==> config.mk <==
export PLATFORM = ihp-sg13g2
export DESIGN_NAME = alarm_ctrl
export DESIGN_NICKNAME = d
export VERILOG_FILES = /design/src/rtl/alarm_ctrl.sv
export SDC_FILE = /design/constraint.sdc
export NUM_CORES = 1
export LEC_CHECK = 0
export CAP_MARGIN = 20
export CELL_PAD_IN_SITES_DETAIL_PLACEMENT = 0
export CELL_PAD_IN_SITES_GLOBAL_PLACEMENT = 2
export CORE_UTILIZATION = 44
export DETAILED_ROUTE_END_ITERATION = 10
export DONT_BUFFER_PORTS = 1
export PLACE_DENSITY_LB_ADDON = 0.1
export SYNTH_ARGS = -nofsm -noshare
export SYNTH_HDL_FRONTEND = slang
export SYNTH_SLANG_ARGS = --single-unit
==> constraint.sdc <==
create_clock -name CLOCK_50 -period 2.3 [get_ports CLOCK_50]
set_input_delay 0.115 -clock CLOCK_50 [delete_from_list [all_inputs] [get_ports CLOCK_50]]
set_output_delay 0.115 -clock CLOCK_50 [all_outputs]
set_load 0.01 [all_outputs]
==> src/rtl/alarm_ctrl.sv <==
// Alarm-time register with BCD digit editor, key synchronisers and ring/silence logic.
// Define ALARM_BEEP_EN to pulse ring from bit 23 of a free-running counter; otherwise ring is steady.
module alarm_ctrl #(
  parameter logic [5:0] ALARM_HOUR_INIT = 6'h07,
  parameter logic [6:0] ALARM_MIN_INIT  = 7'h00
) (
  input  logic       CLOCK_50,
  input  logic       rst_n,
  input  logic       key_mode_n,
  input  logic       key_next_n,
  input  logic       key_inc_n,
  input  logic       key_alarm_n,
  input  logic [5:0] cur_hour,
  input  logic [6:0] cur_minute,
  output logic       state,
  output logic [3:0] select_one,
  output logic [5:0] alarm_hour,
  output logic [6:0] alarm_minute,
  output logic       ring
);

  localparam int K_MODE  = 0;
  localparam int K_NEXT  = 1;
  localparam int K_INC   = 2;
  localparam int K_ALARM = 3;

  typedef enum logic [2:0] {
    IDLE   = 3'd0,
    SET_ML = 3'd1,
    SET_MH = 3'd2,
    SET_HL = 3'd3,
    SET_HH = 3'd4
  } fsm_t;

  logic [3:0] keys_n;
  logic [3:0] press;
  logic [1:0] settle_reg;

  assign keys_n = {key_alarm_n, key_inc_n, key_next_n, key_mode_n};

  // settle_reg[1] marks that the synchroniser outputs hold real samples since reset
  always_ff @(posedge CLOCK_50 or negedge rst_n) begin
    if (!rst_n) begin
      settle_reg <= 2'b00;
    end else begin
      settle_reg <= {settle_reg[0], 1'b1};
    end
  end

  generate
    for (genvar gi = 0; gi < 4; gi++) begin : g_key
      logic sync1_reg;
      logic sync2_reg;
      logic edge_reg;
      logic armed_reg;

      // A key held through reset stays disarmed until it is seen released once
      always_ff @(posedge CLOCK_50 or negedge rst_n) begin
        if (!rst_n) begin
          sync1_reg <= 1'b1;
          sync2_reg <= 1'b1;
          edge_reg  <= 1'b1;
          armed_reg <= 1'b0;
        end else begin
          sync1_reg <= keys_n[gi];
          sync2_reg <= sync1_reg;
          edge_reg  <= sync2_reg;
          armed_reg <= armed_reg | (settle_reg[1] & sync2_reg);
        end
      end

      assign press[gi] = armed_reg & edge_reg & ~sync2_reg;
    end
  endgenerate

  fsm_t       fsm_reg, fsm_next;
  logic       state_reg, state_next;
  logic [3:0] sel_reg, sel_next;
  logic [5:0] hour_reg, hour_next;
  logic [6:0] min_reg, min_next;
  logic       silenced_reg, silenced_next;
  logic       ring_base_reg, ring_base_next;

  logic       match;
  logic       silence_hit;
  logic       alarm_off;
  logic [1:0] hour_tens_inc;
  logic [3:0] hour_units_top;

  assign match = state_reg & (fsm_reg == IDLE) &
                 (hour_reg == cur_hour) & (min_reg == cur_minute);
  assign silence_hit    = ring_base_reg & (|press);
  assign hour_tens_inc  = (hour_reg[5:4] >= 2'd2) ? 2'd0 : hour_reg[5:4] + 2'd1;
  assign hour_units_top = (hour_reg[5:4] == 2'd2) ? 4'd3 : 4'd9;

  always_ff @(posedge CLOCK_50 or negedge rst_n) begin
    if (!rst_n) begin
      fsm_reg       <= IDLE;
      state_reg     <= 1'b0;
      sel_reg       <= 4'b0000;
      hour_reg      <= ALARM_HOUR_INIT;
      min_reg       <= ALARM_MIN_INIT;
      silenced_reg  <= 1'b0;
      ring_base_reg <= 1'b0;
    end else begin
      fsm_reg       <= fsm_next;
      state_reg     <= state_next;
      sel_reg       <= sel_next;
      hour_reg      <= hour_next;
      min_reg       <= min_next;
      silenced_reg  <= silenced_next;
      ring_base_reg <= ring_base_next;
    end
  end

  always_comb begin
    fsm_next      = fsm_reg;
    state_next    = state_reg;
    hour_next     = hour_reg;
    min_next      = min_reg;
    silenced_next = silenced_reg;
    alarm_off     = 1'b0;

    if (silence_hit) begin
      // the silencing press is consumed entirely
      silenced_next = 1'b1;
    end else begin
      if (press[K_ALARM]) begin
        state_next = ~state_reg;
        alarm_off  = state_reg;
      end

      if (press[K_MODE]) begin
        fsm_next = (fsm_reg == IDLE) ? SET_ML : IDLE;
      end else if (press[K_NEXT]) begin
        case (fsm_reg)
          SET_ML:  fsm_next = SET_MH;
          SET_MH:  fsm_next = SET_HL;
          SET_HL:  fsm_next = SET_HH;
          SET_HH:  fsm_next = SET_ML;
          default: fsm_next = fsm_reg;
        endcase
      end else if (press[K_INC]) begin
        case (fsm_reg)
          SET_ML: min_next[3:0] = (min_reg[3:0] >= 4'd9) ? 4'd0 : min_reg[3:0] + 4'd1;
          SET_MH: min_next[6:4] = (min_reg[6:4] >= 3'd5) ? 3'd0 : min_reg[6:4] + 3'd1;
          SET_HL: hour_next[3:0] = (hour_reg[3:0] >= hour_units_top) ? 4'd0
                                                                     : hour_reg[3:0] + 4'd1;
          SET_HH: begin
            hour_next[5:4] = hour_tens_inc;
            if (hour_tens_inc == 2'd2 && hour_reg[3:0] > 4'd3) begin
              hour_next[3:0] = 4'd3;
            end
          end
          default: ;
        endcase
      end
    end

    if (!match || alarm_off) begin
      silenced_next = 1'b0;
    end

    ring_base_next = match & ~silenced_next & ~alarm_off;

    case (fsm_next)
      SET_ML:  sel_next = 4'b0001;
      SET_MH:  sel_next = 4'b0010;
      SET_HL:  sel_next = 4'b0100;
      SET_HH:  sel_next = 4'b1000;
      default: sel_next = 4'b0000;
    endcase
  end

`ifdef ALARM_BEEP_EN
  logic [23:0] beep_cnt_reg;

  always_ff @(posedge CLOCK_50 or negedge rst_n) begin
    if (!rst_n) begin
      beep_cnt_reg <= 24'd0;
    end else begin
      beep_cnt_reg <= beep_cnt_reg + 24'd1;
    end
  end

  assign ring = ring_base_reg & beep_cnt_reg[23];
`else
  assign ring = ring_base_reg;
`endif

  assign state        = state_reg;
  assign select_one   = sel_reg;
  assign alarm_hour   = hour_reg;
  assign alarm_minute = min_reg;

endmodule

After elaboration in Yosys (flattened, before gate mapping). Index checks and enable logic that the tools add are counted. Widths: inputs -> output; s select.

RAM bits: 0. Input bits: 19. Bits in read-only memories: 0. Memories: 0. Word-level logic and storage cells: 108. Output and inout port bits: 19. Bits in latches: 0. Register bits: 41.

Shifts and indexed selects: 0. Add/sub/neg operators: 4. Muxes and demuxes: 17. Eq/ne operators: 13. Multipliers: 0. $lt $le $gt $ge: 5. Divide/modulo/power cells: 0. Reductions and logical operators: 11. Bitwise gates (word level): 32.

Operator list (count): $and 1x1->1 (18); $mux 4 (4); $pmux 4 s4 (1); $reduce_and 5->1 (3); $eq 3x2->1 const B (4); $mux 3 (4); $pmux 3 s4 (1); $not 1->1 (10); $add 4x1->4 const B (2); $pmux 4 s2 (1); $eq 7x7->1 (1); $eq 3x1->1 const B (2); $eq 3x3->1 const B (2); $eq 6x6->1 (1); $reduce_and 6->1 (1); $mux 1 (5); $eq 2x2->1 const B (2); $ge 4x4->1 (1); $ge 4x4->1 const B (1); $gt 4x2->1 const B (1); $or 1x1->1 (4); $reduce_or 4->1 (1); $add 3x1->3 const B (1); $ge 3x3->1 const B (1); other kinds (10) (10).

Logic depth before layout (Yosys ltp). Gate-level depths: netlist (run 1).

Depth in word-level cells: 10. Depth in mapped cells: 7. Depth with buffers taken out: 6.

Worst setup path after synthesis (run 1). OpenSTA, ideal clock, no wires.

Path kind: register to register. From: register min_reg[0], in the netlist alarm_minute[0]. To: register silenced_reg. Data arrival time: 922 ps. Slack: 1255 ps. Cell stages (with the launch flop): 6. Buffers on the path: 0. Required time: 2177 ps. Setup time: 123 ps. Clock period less this slack: 1045 ps. Cells stage by stage: dfrbpq_1 xor2_1 nor4_1 nand4_1 nor4_1 nor2b_1.

Cells in the longest elaborated chain, start to end: 5.

RTL lines: from (decl) (line 80) `logic [6:0] min_reg, min_next;`; from (signal assigned) (line 110) `min_reg <= min_next;`; $eq 7x7->1 (line 91) `(hour_reg == cur_hour) & (min_reg == cur_minute);`; $and 1x1->1 (line 91); $logic_not 1->1 (line 160) `if (!match || alarm_off) begin`; $logic_or 1x1->1 (line 160); $mux 1 (line 160); via silenced_next (line 81) `logic silenced_reg, silenced_next;`; to (signal assigned) (line 111) `silenced_reg <= silenced_next;`; to (decl) (line 81).

The timed path passes the listed nets, and every way through them passes these cells. A chain may end at the register's enable or synchronous reset.

Final worst setup path (run 1).
From: register g_key[2].sync2_reg. To: register min_reg[3], in the netlist alarm_minute[3].

Cells in the longest elaborated chain, start to end: 6.

RTL lines: from (decl) (line 53) `logic sync2_reg;`; from (signal assigned) (line 66) `sync2_reg <= sync1_reg;`; $not 1->1 (*) (line 72) `assign press[gi] = armed_reg & edge_reg & ~sync2_reg;`; $and 1x1->1 (*) (line 72); $reduce_or 4->1 (line 92) `assign silence_hit = ring_base_reg & (|press);`; $and 1x1->1 (line 92); $not 1->1 (no line); $reduce_and 5->1 (no line) (*).

Mark *: on every way between the ends. The rest lies on a longest branch, timed or not.

==> out/results.tsv, run 1 <==
stage	metric	value	unit
logic_synthesis	Area contributors post-synth	dfrbpq_1 (57%), o21ai_1 (4.6%), xor2_1 (3.7%), inv_1 (3.3%), nand2_1 (2.5%)	
global_route	number of global-route vias before repair	1379	
routing	wire length per cell	27.4	µm
job	Max-Cap Viols	0	
timing	RSZ-0062 raised after global routing	false	
timing	fmax	0.757	GHz
floorplan	Die Ht	124	µm
clock_tree	Worst-path clk slew	0.05	ns
power_and_ir_drop	leakage	0.265	µW
finish	diode count	0	
finish	share of cells above drive strength 1	0.0461	
setup_path	crit path capture type	flop	
outcome	outcome	completed	
setup_path	Setup CP Type	flop to flop	
routing	vias post-DR	1379	
setup_path	crit-path max FO	7	
floorplan	chip width	124	µm
power_and_ir_drop	power share of the combinational group	0.157	
routing	routed length on Metal2	3100	µm
global_route	initial antenna violation count	0	
timing	Final TNS setup	0	ns
logic_synthesis	Netlist Area Pre-Place	0.00351	mm²
routing	Metal4 WL post-DR	105	µm
routing	first-pass iteration count of the detailed router	4	
clock_tree	H-tree level count	3	
logic_synthesis	share of Yosys cell area claimed by the top area cell type	0.572	
logic_synthesis	post-synthesis sequential area ratio	0.572	
timing	final setup vio count	0	
finish	Area growth, synth to finish	7.43	%
power_and_ir_drop	VDD IR-drop max	2.46	mV
power_and_ir_drop	pwr/cell area	478	mW/mm²
timing	Tcrit/Tclk final	0.574	
placement	DP Wirelength	4280	µm
timing	worst relative slew slack	0.853	
power_and_ir_drop	Internal	1370	µW
setup_path	Critical Path Source Type	flop	
setup_path	FF-to-FF Start	g_key[2].sync2_reg	
setup_path	CP arrival	1.42	ns
clock_tree	TritonCTS Sinks	41	
hold_path	hold depth	4	
hold_path	Hold Crit Endpoint	silenced_reg	
power_and_ir_drop	Tot Pwr	1810	µW
timing	pins over their fanout limit	0	
routing	Final Routed Wirelength	5950	µm
power_and_ir_drop	Flop pwr share	0.667	
logic_synthesis	Avg Cell Area, Syn	18.3	µm²
setup_path	r2r endpoint	alarm_minute[3]	
floorplan	FP Rows	23	
setup_path	critical path data required time	2.40	ns
floorplan	initial core utilization	0.455	
finish	Storage cell area	0.00201	mm²
clock_tree	CTS tree	done	
logic_synthesis	predominant post-synthesis flop cell	dfrbpq_1	
hold_path	min-delay src	cur_hour[2]	
finish	nets	231	
floorplan	Placeable Area	0.00772	mm²
setup_path	R2R Setup Slk	0.98	ns
clock_tree	clk root buf	buf_4	
logic_synthesis	flop and latch count out of synthesis	41	
routing	DRT antenna net count	0	
logic_synthesis	Syn. warnings	1	
power_and_ir_drop	clock share of power	0.176	
global_route	first-pass GRT wire length	9090	µm
logic_synthesis	Gate Count Post-Synth	192	
logic_synthesis	count leader, synth	dfrbpq_1	
timing	Max Slew Vio Count	0	
power_and_ir_drop	Switching Power	431	µW
routing	vias per inst	6.35	
logic_synthesis	post-synthesis net count	211	
timing	Clock Skews	0.00573	ns
setup_path	R2R cell count	5	
finish	fill count	443	
clock_tree	Resized Gates After CTS	0	
floorplan	tap cells	0	
hold_path	Hold Path Class	input port to flop	
routing	routed wl Metal3	2750	µm
routing	DR iter-0 viols	62	
timing	final count of hold timing violations	0	
clock_tree	worst skew pair latency	0.23	ns
placement	RePlAce Congestion	0.487	
finish	final design utilization	0.489	
clock_tree	Clock Tree Buf Depth	2	
logic_synthesis	top cells by count, synth	dfrbpq_1 (41), inv_1 (21), o21ai_1 (18), nand2_1 (12), nor2_1 (12)	
floorplan	I/O pin cnt	38	
global_route	largest net degree at the start of global routing	13	
clock_tree	TritonCTS buffer count	9	
floorplan	DIE AREA	0.0155	mm²
power_and_ir_drop	sw frac	0.239	
clock_tree	Post-CTS Setup Bufs	0	
finish	multi-input logic area	0.00129	mm²
finish	max reg flops	7	
logic_synthesis	area leader, netlist	dfrbpq_1	
global_route	gr ovfl total	0	
routing	DRC	0	
global_route	GRT Overall Usage	0.0548	
logic_synthesis	synth unique cells	28	
placement	port buffer count	0	
timing	Final Critical Period	1.32	ns
timing	worst slew pin tran	0.370	ns
-- placed cells by master, fill, tap and decap left out, drive strengths merged --
cell and count:
o21ai 18, tiehi 1, xor2 9, or2 2, nor4 5, and4 2
nor3 5, buf 14, nor2 12, and3 1, nand4 6, a21o 6
nor2b 4, and2 7, inv 28, a221oi 3, or3 1, nand3 7
xnor2 5, a22oi 2, nand2 12, nand3b 5, nand2b 4, a21oi 4
dfrbpq 41, mux2 4, dlygate4sd3 9
-- metrics by stage --
stage / hold WS, ns / cells / area (µm²) / worst slack [ns]
2_1_floorplan: 0.166 / 192 / 3510 / 1.26
3_3_place_gp: 0.168 / 190 / 3450 / 1.03
3_5_place_dp: 0.167 / 190 / 3450 / 0.974
4_1_cts: 0.141 / 215 / 3760 / 0.959
5_1_grt: 0.136 / 217 / 3780 / 0.829
6_report: 0.137 / 217 / 3780 / 0.979
-- worst max-delay path by stage --
stage	startpoint	cells past startpoint	slack, ns	end
after floorplan	alarm_minute[0]	5	1.26	silenced_reg
after global placement	g_key[2].sync2_reg	5	1.03	alarm_minute[2]
after detailed placement	g_key[2].sync2_reg	5	0.97	alarm_minute[3]
after CTS	g_key[2].sync2_reg	5	0.96	alarm_minute[3]
after global routing	g_key[2].sync2_reg	5	0.83	alarm_minute[3]
final	g_key[2].sync2_reg	5	0.98	alarm_minute[3]
-- metal layers --
metal / part of all wire / GRT usage
Metal5: 0 / 0
Metal2: 0.52 / 0.140
Metal4: 0.018 / 0
Metal3: 0.46 / 0.0858
-- logic make-up after synthesis --
group / synth area share
AOI/OAI and AO/OA: 0.0970
muxes: 0.0207
xor gates and xnor gates: 0.0578
and+or+nand+nor: 0.193
DFF: 0.572
buffers and inverters: 0.0583
other: 0.00207
-- critical path, cell delays in order, from the launching register on --
cell,delay (ns)
dfrbpq_1,0.20
nand3b_1,0.11
nor2_1,0.17
nand4_1,0.38
or3_1,0.23
o21ai_1,0.09
-- power groups by stage --
stage	clock, µW	sequential, µW	combinational, µW
after floorplan	0	1190	217
after global placement	0	1220	262
after detailed placement	0	1220	266
after CTS	330	1210	285
after global routing	358	1220	319
final	318	1200	284
-- area by class of cell --
type                            count  area share
Tie cell                            1     0.00192
Sequential cell                    41       0.532
Multi-Input combinational cell    124       0.343
Inverter                           21      0.0303
Clock inverter                      7      0.0101
Timing Repair Buffer               14      0.0485
Clock buffer                        9      0.0346
-- what timing repair did --
item / 4_1_cts / 5_1_grt
hold buffers: 9 / 0
hold endpoints to repair: 12 / 0
endpoints found under the setup margin: 0 / 0
(Power assumes the default switching activity.)
==> inputs of run 2 (changes only) <==
- ABC_AREA: not set -> 1
- CORE_UTILIZATION: 44 -> 36
- clock period: 2.3 -> 1.05 ns (I/O delays scaled with it)
==> run 2 against run 1 <==
Worst hold slack worse by 0.098 ns. The flow now finishes with violations (max-fanout violations). Utilization down 5.4 points. Largest power group unchanged. Largest cell class unchanged. First-iteration DRC count up 85%. Die area up 17%. Wire length up 3.4%. Highest routed layer unchanged. Non-clock buffer count up 16. Area after synthesis up 1.3%. Design area up 7.7%. Global-route usage down 0.66 points. Via count up 7.3%. Clock-buffer cell count unchanged.
==> out/results.tsv, run 2 <==
stage	metric	value	unit
floorplan	FP Rows	25	
power_and_ir_drop	pwr/cell area	1080	mW/mm²
floorplan	Die Ht	134	µm
timing	final count of hold timing violations	0	
routing	Final Routed Wirelength	6150	µm
clock_tree	clk root buf	buf_4	
finish	Area growth, synth to finish	14.3	%
floorplan	chip width	134	µm
global_route	initial antenna violation count	0	
logic_synthesis	synth unique cells	25	
logic_synthesis	Gate Count Post-Synth	215	
placement	RePlAce Congestion	0.490	
routing	routed length on Metal2	3580	µm
logic_synthesis	top cells by count, synth	dfrbpq_1 (41), inv_1 (30), nand2_1 (24), o21ai_1 (19), nor2_1 (17)	
finish	diode count	0	
placement	DP Wirelength	4400	µm
logic_synthesis	Syn. warnings	1	
global_route	GRT Overall Usage	0.0482	
floorplan	DIE AREA	0.0181	mm²
timing	Final Critical Period	1.00	ns
finish	final design utilization	0.435	
power_and_ir_drop	Internal	3240	µW
timing	final setup vio count	0	
placement	port buffer count	0	
job	Max-Cap Viols	0	
timing	pins over their fanout limit	1	
setup_path	critical path data required time	1.15	ns
global_route	number of global-route vias before repair	1493	
global_route	first-pass GRT wire length	9300	µm
timing	worst setup margin	0.0475	ns
finish	share of cells above drive strength 1	0.218	
timing	worst slew pin tran	0.186	ns
global_route	gr ovfl total	0	
logic_synthesis	post-synthesis net count	234	
clock_tree	CTS tree	done	
finish	commonest non-fill, non-tap cell in the layout	inv_1	
routing	vias per inst	5.67	
floorplan	Placeable Area	0.00934	mm²
logic_synthesis	Netlist Area Pre-Place	0.00356	mm²
timing	worst relative slew slack	0.926	
routing	routed wl Metal3	2490	µm
timing	Tcrit/Tclk final	0.955	
routing	wire length per cell	23.6	µm
floorplan	initial core utilization	0.381	
timing	Clock Skews	0.00570	ns
power_and_ir_drop	VDD IR-drop max	7.67	mV
clock_tree	Clock Tree Buf Depth	2	
floorplan	I/O pin cnt	38	
clock_tree	worst skew pair latency	0.23	ns
logic_synthesis	count leader, synth	dfrbpq_1	
outcome	failing checks	max-fanout violations	
routing	Metal4 WL post-DR	83	µm
power_and_ir_drop	clock share of power	0.159	
logic_synthesis	area leader, netlist	dfrbpq_1	
finish	max reg flops	7	
power_and_ir_drop	Flop pwr share	0.624	
setup_path	CP arrival	1.11	ns
routing	first-pass iteration count of the detailed router	4	
timing	Max Slew Vio Count	0	
logic_synthesis	predominant post-synthesis flop cell	dfrbpq_1	
clock_tree	Worst-path clk slew	0.04	ns
logic_synthesis	Avg Cell Area, Syn	16.6	µm²
clock_tree	TritonCTS buffer count	9	
routing	DRT antenna net count	0	
placement	worst slack, placed	0.0208	ns
floorplan	tap cells	0	
logic_synthesis	share of Yosys cell area claimed by the top area cell type	0.564	
finish	nets	275	
clock_tree	H-tree level count	3	
setup_path	Critical Path Source Type	flop	
logic_synthesis	Area contributors post-synth	dfrbpq_1 (56%), nand2_1 (4.9%), o21ai_1 (4.8%), inv_1 (4.6%), nor2_1 (3.5%)	
global_route	largest net degree at the start of global routing	42	
timing	fmax	0.998	GHz
power_and_ir_drop	leakage	0.343	µW
setup_path	crit-path max FO	3	
outcome	outcome	complete, but fails checks	
power_and_ir_drop	Tot Pwr	4410	µW
setup_path	crit path capture type	flop	
routing	vias post-DR	1479	
timing	RSZ-0062 raised after global routing	true	
routing	DRC	0	
power_and_ir_drop	power share of the combinational group	0.217	
logic_synthesis	flop and latch count out of synthesis	41	
hold_path	Hold Path Class	input port to asynchronous set/reset pin	
setup_path	Setup CP Type	flop to flop	
finish	commonest non-fill, non-tap cells in the layout	inv_1 (36), dfrbpq_1 (33), buf_1 (24), nand2_1 (22), o21ai_1 (19)	
logic_synthesis	post-synthesis sequential area ratio	0.564	
routing	DR iter-0 viols	115	
power_and_ir_drop	Switching Power	1170	µW
power_and_ir_drop	sw frac	0.265	
clock_tree	TritonCTS Sinks	41	
run 2: changes by cell type in the layout (fill, tap and decap cells not counted), moves of 8 or more:
cell / previous run / this run
dfrbpq_2: 0 / 8
buf_1: 5 / 24
nand2_2: 0 / 13
dfrbpq_1: 41 / 33
nor2_2: 0 / 9
inv_1: 28 / 36
nand2_1: 12 / 22
run 2: routing by layer:
| layer | track usage | vias to the layer above | share of wire |
|---|---|---|---|
| Metal1 | - | 812 | - |
| Metal2 | 0.119 | 649 | 0.58 |
| Metal3 | 0.0781 | 18 | 0.40 |
| Metal4 | 0 | 0 | 0.013 |
| Metal5 | 0 | - | 0 |
run 2: per-stage QoR:
| step | cell area (µm²) | cells | hold slack, ns | setup TNS, ns |
|---|---|---|---|---|
| 4_1_cts | 3850 | 243 | -0.0750 | 0 |
| 6_report | 4070 | 261 | 0.0393 | 0 |
| 3_5_place_dp | 3620 | 223 | 0.104 | 0 |
| 5_1_grt | 4070 | 261 | -0.00506 | -0.167 |
| 2_1_floorplan | 3560 | 215 | 0.103 | 0 |
| 3_3_place_gp | 3620 | 223 | 0.105 | 0 |
run 2: power by group through the flow:
stage,sequential (µW),combinational (µW),clock (µW)
after floorplan,2710,640,0
after global placement,2770,834,0
after detailed placement,2780,835,0
after CTS,2760,852,726
after global routing,2790,1080,806
final,2750,959,700
run 2: logic make-up after synthesis:
family	share of synthesized area
and+or+nand+nor	0.252
AOI/OAI and AO/OA	0.0861
DFF	0.564
buffers and inverters	0.0591
other	0.00204
xor gates and xnor gates	0.0367
run 2: path summary, 6_finish.rpt:
path,start,to,slack [ns],cells past startpoint
setup / recovery,g_key[0].sync2_reg,select_one[2],0.05,9
hold / removal,rst_n,alarm_minute[2],0.04,1
setup reg to reg,g_key[0].sync2_reg,select_one[2],0.05,9
hold reg to reg,settle_reg[0],settle_reg[1],0.19,0
max in group asynchronous,rst_n,select_one[3],0.97,1
min in group CLOCK_50,cur_hour[0],silenced_reg,0.05,4
run 2: area by class of cell:
type / instances / area, µm²
clock buffers: 9 / 131
tie cells: 1 / 7.26
fillers: 598 / 5280
inverters: 36 / 212
multi-input cells: 137 / 1360
flip-flops and latches: 41 / 2020
repair buffers: 30 / 294
clock inverters: 7 / 38.1
run 2: repair_timing:
action	CTS	global route
endpoints found under the hold margin	45	41
hold buffers	4	1
setup buffers	0	17
resized for setup	1	15
endpoints found under the setup margin	2	14
pin swaps	0	10
run 2: worst max-delay path, cell delays in order, from the launching register on:
cell and delay, ns:
dfrbpq_2 0.20, nand2_2 0.05, nor2_2 0.09, buf_2 0.11, nor2_2 0.04, nand2_1 0.05, nand2_2 0.06, a21oi_2 0.08
nand3_1 0.12, nor2b_1 0.07
==> inputs of run 3 (changes only) <==
==> constraint.sdc (replaced) <==
create_clock -name CLOCK_50 -period 1.05 [get_ports CLOCK_50]
set_input_delay 0.21 -clock CLOCK_50 [delete_from_list [all_inputs] [get_ports CLOCK_50]]
set_output_delay 0.21 -clock CLOCK_50 [all_outputs]
set_load 0.01 [all_outputs]
==> run 3 against run 2 <==
The flow now finishes without violations. Die area did not move. Via count fell by 1.9%. Design area down 2.8%. Critical endpoint is now select_one[0].
==> out/results.tsv, run 3 (same netlist as run 2, synthesis figures left out) <==
stage	metric	value	unit
clock_tree	clk root buf	buf_4	
finish	Area growth, synth to finish	11.1	%
hold_path	Hold Path Class	input port to flop	
setup_path	CP bufs+invs	1	
finish	design area	0.00395	mm²
routing	wire length per cell	24.0	µm
finish	commonest non-fill, non-tap cell in the layout	inv_1	
timing	pins over their fanout limit	0	
routing	Final Routed Wirelength	6110	µm
power_and_ir_drop	VDD IR-drop max	7.63	mV
routing	DRC	0	
floorplan	Placeable Area	0.00934	mm²
floorplan	FP Rows	25	
placement	DP Wirelength	4400	µm
clock_tree	H-tree level count	3	
timing	worst slew pin tran	0.184	ns
outcome	outcome	completed	
clock_tree	worst skew pair latency	0.23	ns
setup_path	CP peak stage delay	0.21	ns
floorplan	chip width	134	µm
routing	first-pass iteration count of the detailed router	4	
setup_path	CP arrival	1.11	ns
setup_path	R2R Setup Slk	0.05	ns
power_and_ir_drop	pwr/cell area	1110	mW/mm²
timing	RSZ-0062 raised after global routing	true	
routing	DR iter-0 viols	116	
global_route	GRT Overall Usage	0.0478	
timing	Max Slew Vio Count	0	
timing	worst relative slew slack	0.927	
setup_path	critical path data required time	1.15	ns
finish	max reg flops	7	
setup_path	Setup CP Type	flop to flop	
global_route	GR Util Metal2	0.120	
routing	vias per inst	5.69	
placement	worst slack, placed	0.0208	ns
floorplan	DIE AREA	0.0181	mm²
clock_tree	CTS tree	done	
global_route	gr busiest metal	Metal2	
setup_path	Top delay family on crit path	simple AND/OR/NAND/NOR gates	
global_route	initial antenna violation count	0	
global_route	routing usage on Metal4	0	
timing	Tcrit/Tclk final	0.956	
setup_path	FF-to-FF Start	fsm_reg[1]	
hold_path	hold depth	1	
routing	DRT antenna net count	0	
finish	commonest non-fill, non-tap cells in the layout	inv_1 (36), dfrbpq_1 (33), buf_1 (23), nand2_1 (22), o21ai_1 (19)	
finish	final design utilization	0.423	
setup_path	cells along the critical path	inv_2, nor3_2, nor2_1, nand2_2, nand2_2, a21oi_2, nand3_1, nor2b_1	
hold_path	min-delay src	key_inc_n	
timing	Clock Skews	0.00565	ns
setup_path	R2R cell count	8	
global_route	gr ovfl total	0	
timing	Final Critical Period	1.00	ns
clock_tree	Clock Tree Buf Depth	2	
setup_path	CP dominant cell by count	nand2_2	
global_route	number of global-route vias before repair	1465	
timing	final setup vio count	0	
timing	worst hold slack	0.0311	ns
floorplan	Die Ht	134	µm
timing	final count of hold timing violations	0	
placement	Placed Instance Area	0.00362	mm²
setup_path	r2r endpoint	select_one[0]	
finish	nets	269	
timing	worst setup margin	0.0462	ns
routing	vias post-DR	1451	
setup_path	crit-path max FO	4	
global_route	largest net degree at the start of global routing	42	
placement	RePlAce Congestion	0.490	
clock_tree	TritonCTS buffer count	9	
power_and_ir_drop	leakage	0.348	µW
timing	fmax	0.996	GHz
finish	diode count	0	
setup_path	crit path capture type	flop	
hold_path	Hold Crit Endpoint	g_key[2].sync1_reg	
floorplan	I/O pin cnt	38	
setup_path	CP max stage cell	dfrbpq_2	
global_route	first-pass GRT wire length	9210	µm
global_route	GR Metal3 Demand/Resource	0.0765	
setup_path	Critical Path Source Type	flop	
floorplan	tap cells	0	
placement	port buffer count	0	
finish	share of cells above drive strength 1	0.224	
job	Max-Cap Viols	0	
clock_tree	TritonCTS Sinks	41	
floorplan	initial core utilization	0.381	
clock_tree	Worst-path clk slew	0.05	ns
==> run 3: metal layers <==
metal,vias up,routed length (µm)
Metal5,-,0
Metal4,0,110
Metal3,19,2500
Metal2,633,3500
Metal1,799,-
==> run 3: report_power, final <==
part | internal, µW | switching, µW
clock network | 335 | 365
registers | 2500 | 248
logic | 386 | 533
total | 3220 | 1150
==> run 3: worst max-delay path by stage <==
stage / start / to / slack, ns / cells after the start
6_report: fsm_reg[1] / select_one[0] / 0.05 / 8
5_1_grt: fsm_reg[1] / select_one[1] / -0.06 / 9
4_1_cts: fsm_reg[0] / select_one[2] / 0.008 / 8
3_5_place_dp: fsm_reg[1] / select_one[2] / 0.02 / 8
3_3_place_gp: fsm_reg[1] / select_one[0] / 0.01 / 8
2_1_floorplan: fsm_reg[1] / select_one[0] / 0.17 / 8
==> run 3: what timing repair did <==
item                                    4_1_cts  5_1_grt
cloned                                        0        0
pin swaps                                     0       12
hold buffers                                  0        0
endpoints found under the hold margin         0        0
resized for setup                             1       16
endpoints found under the setup margin        2       14
setup buffers                                 0       16
==> run 3: final cells by class <==
class                      count  area (µm²)
clock buffer                   9         131
fill                         602        5390
tie                            1        7.26
timing repair buffer          24         176
clock inverter                 7        38.1
sequential                    41        2020
inverter                      36         212
multi-input combinational    137        1370
==> run 3: metrics by stage <==
step / total power, µW / TNS [ns] / instances
floorplan: 3350 / 0 / 215
global placement: 3610 / 0 / 223
detailed placement: 3610 / 0 / 223
CTS: 4320 / 0 / 239
global route: 4630 / -0.291 / 255
finish: 4370 / 0 / 255
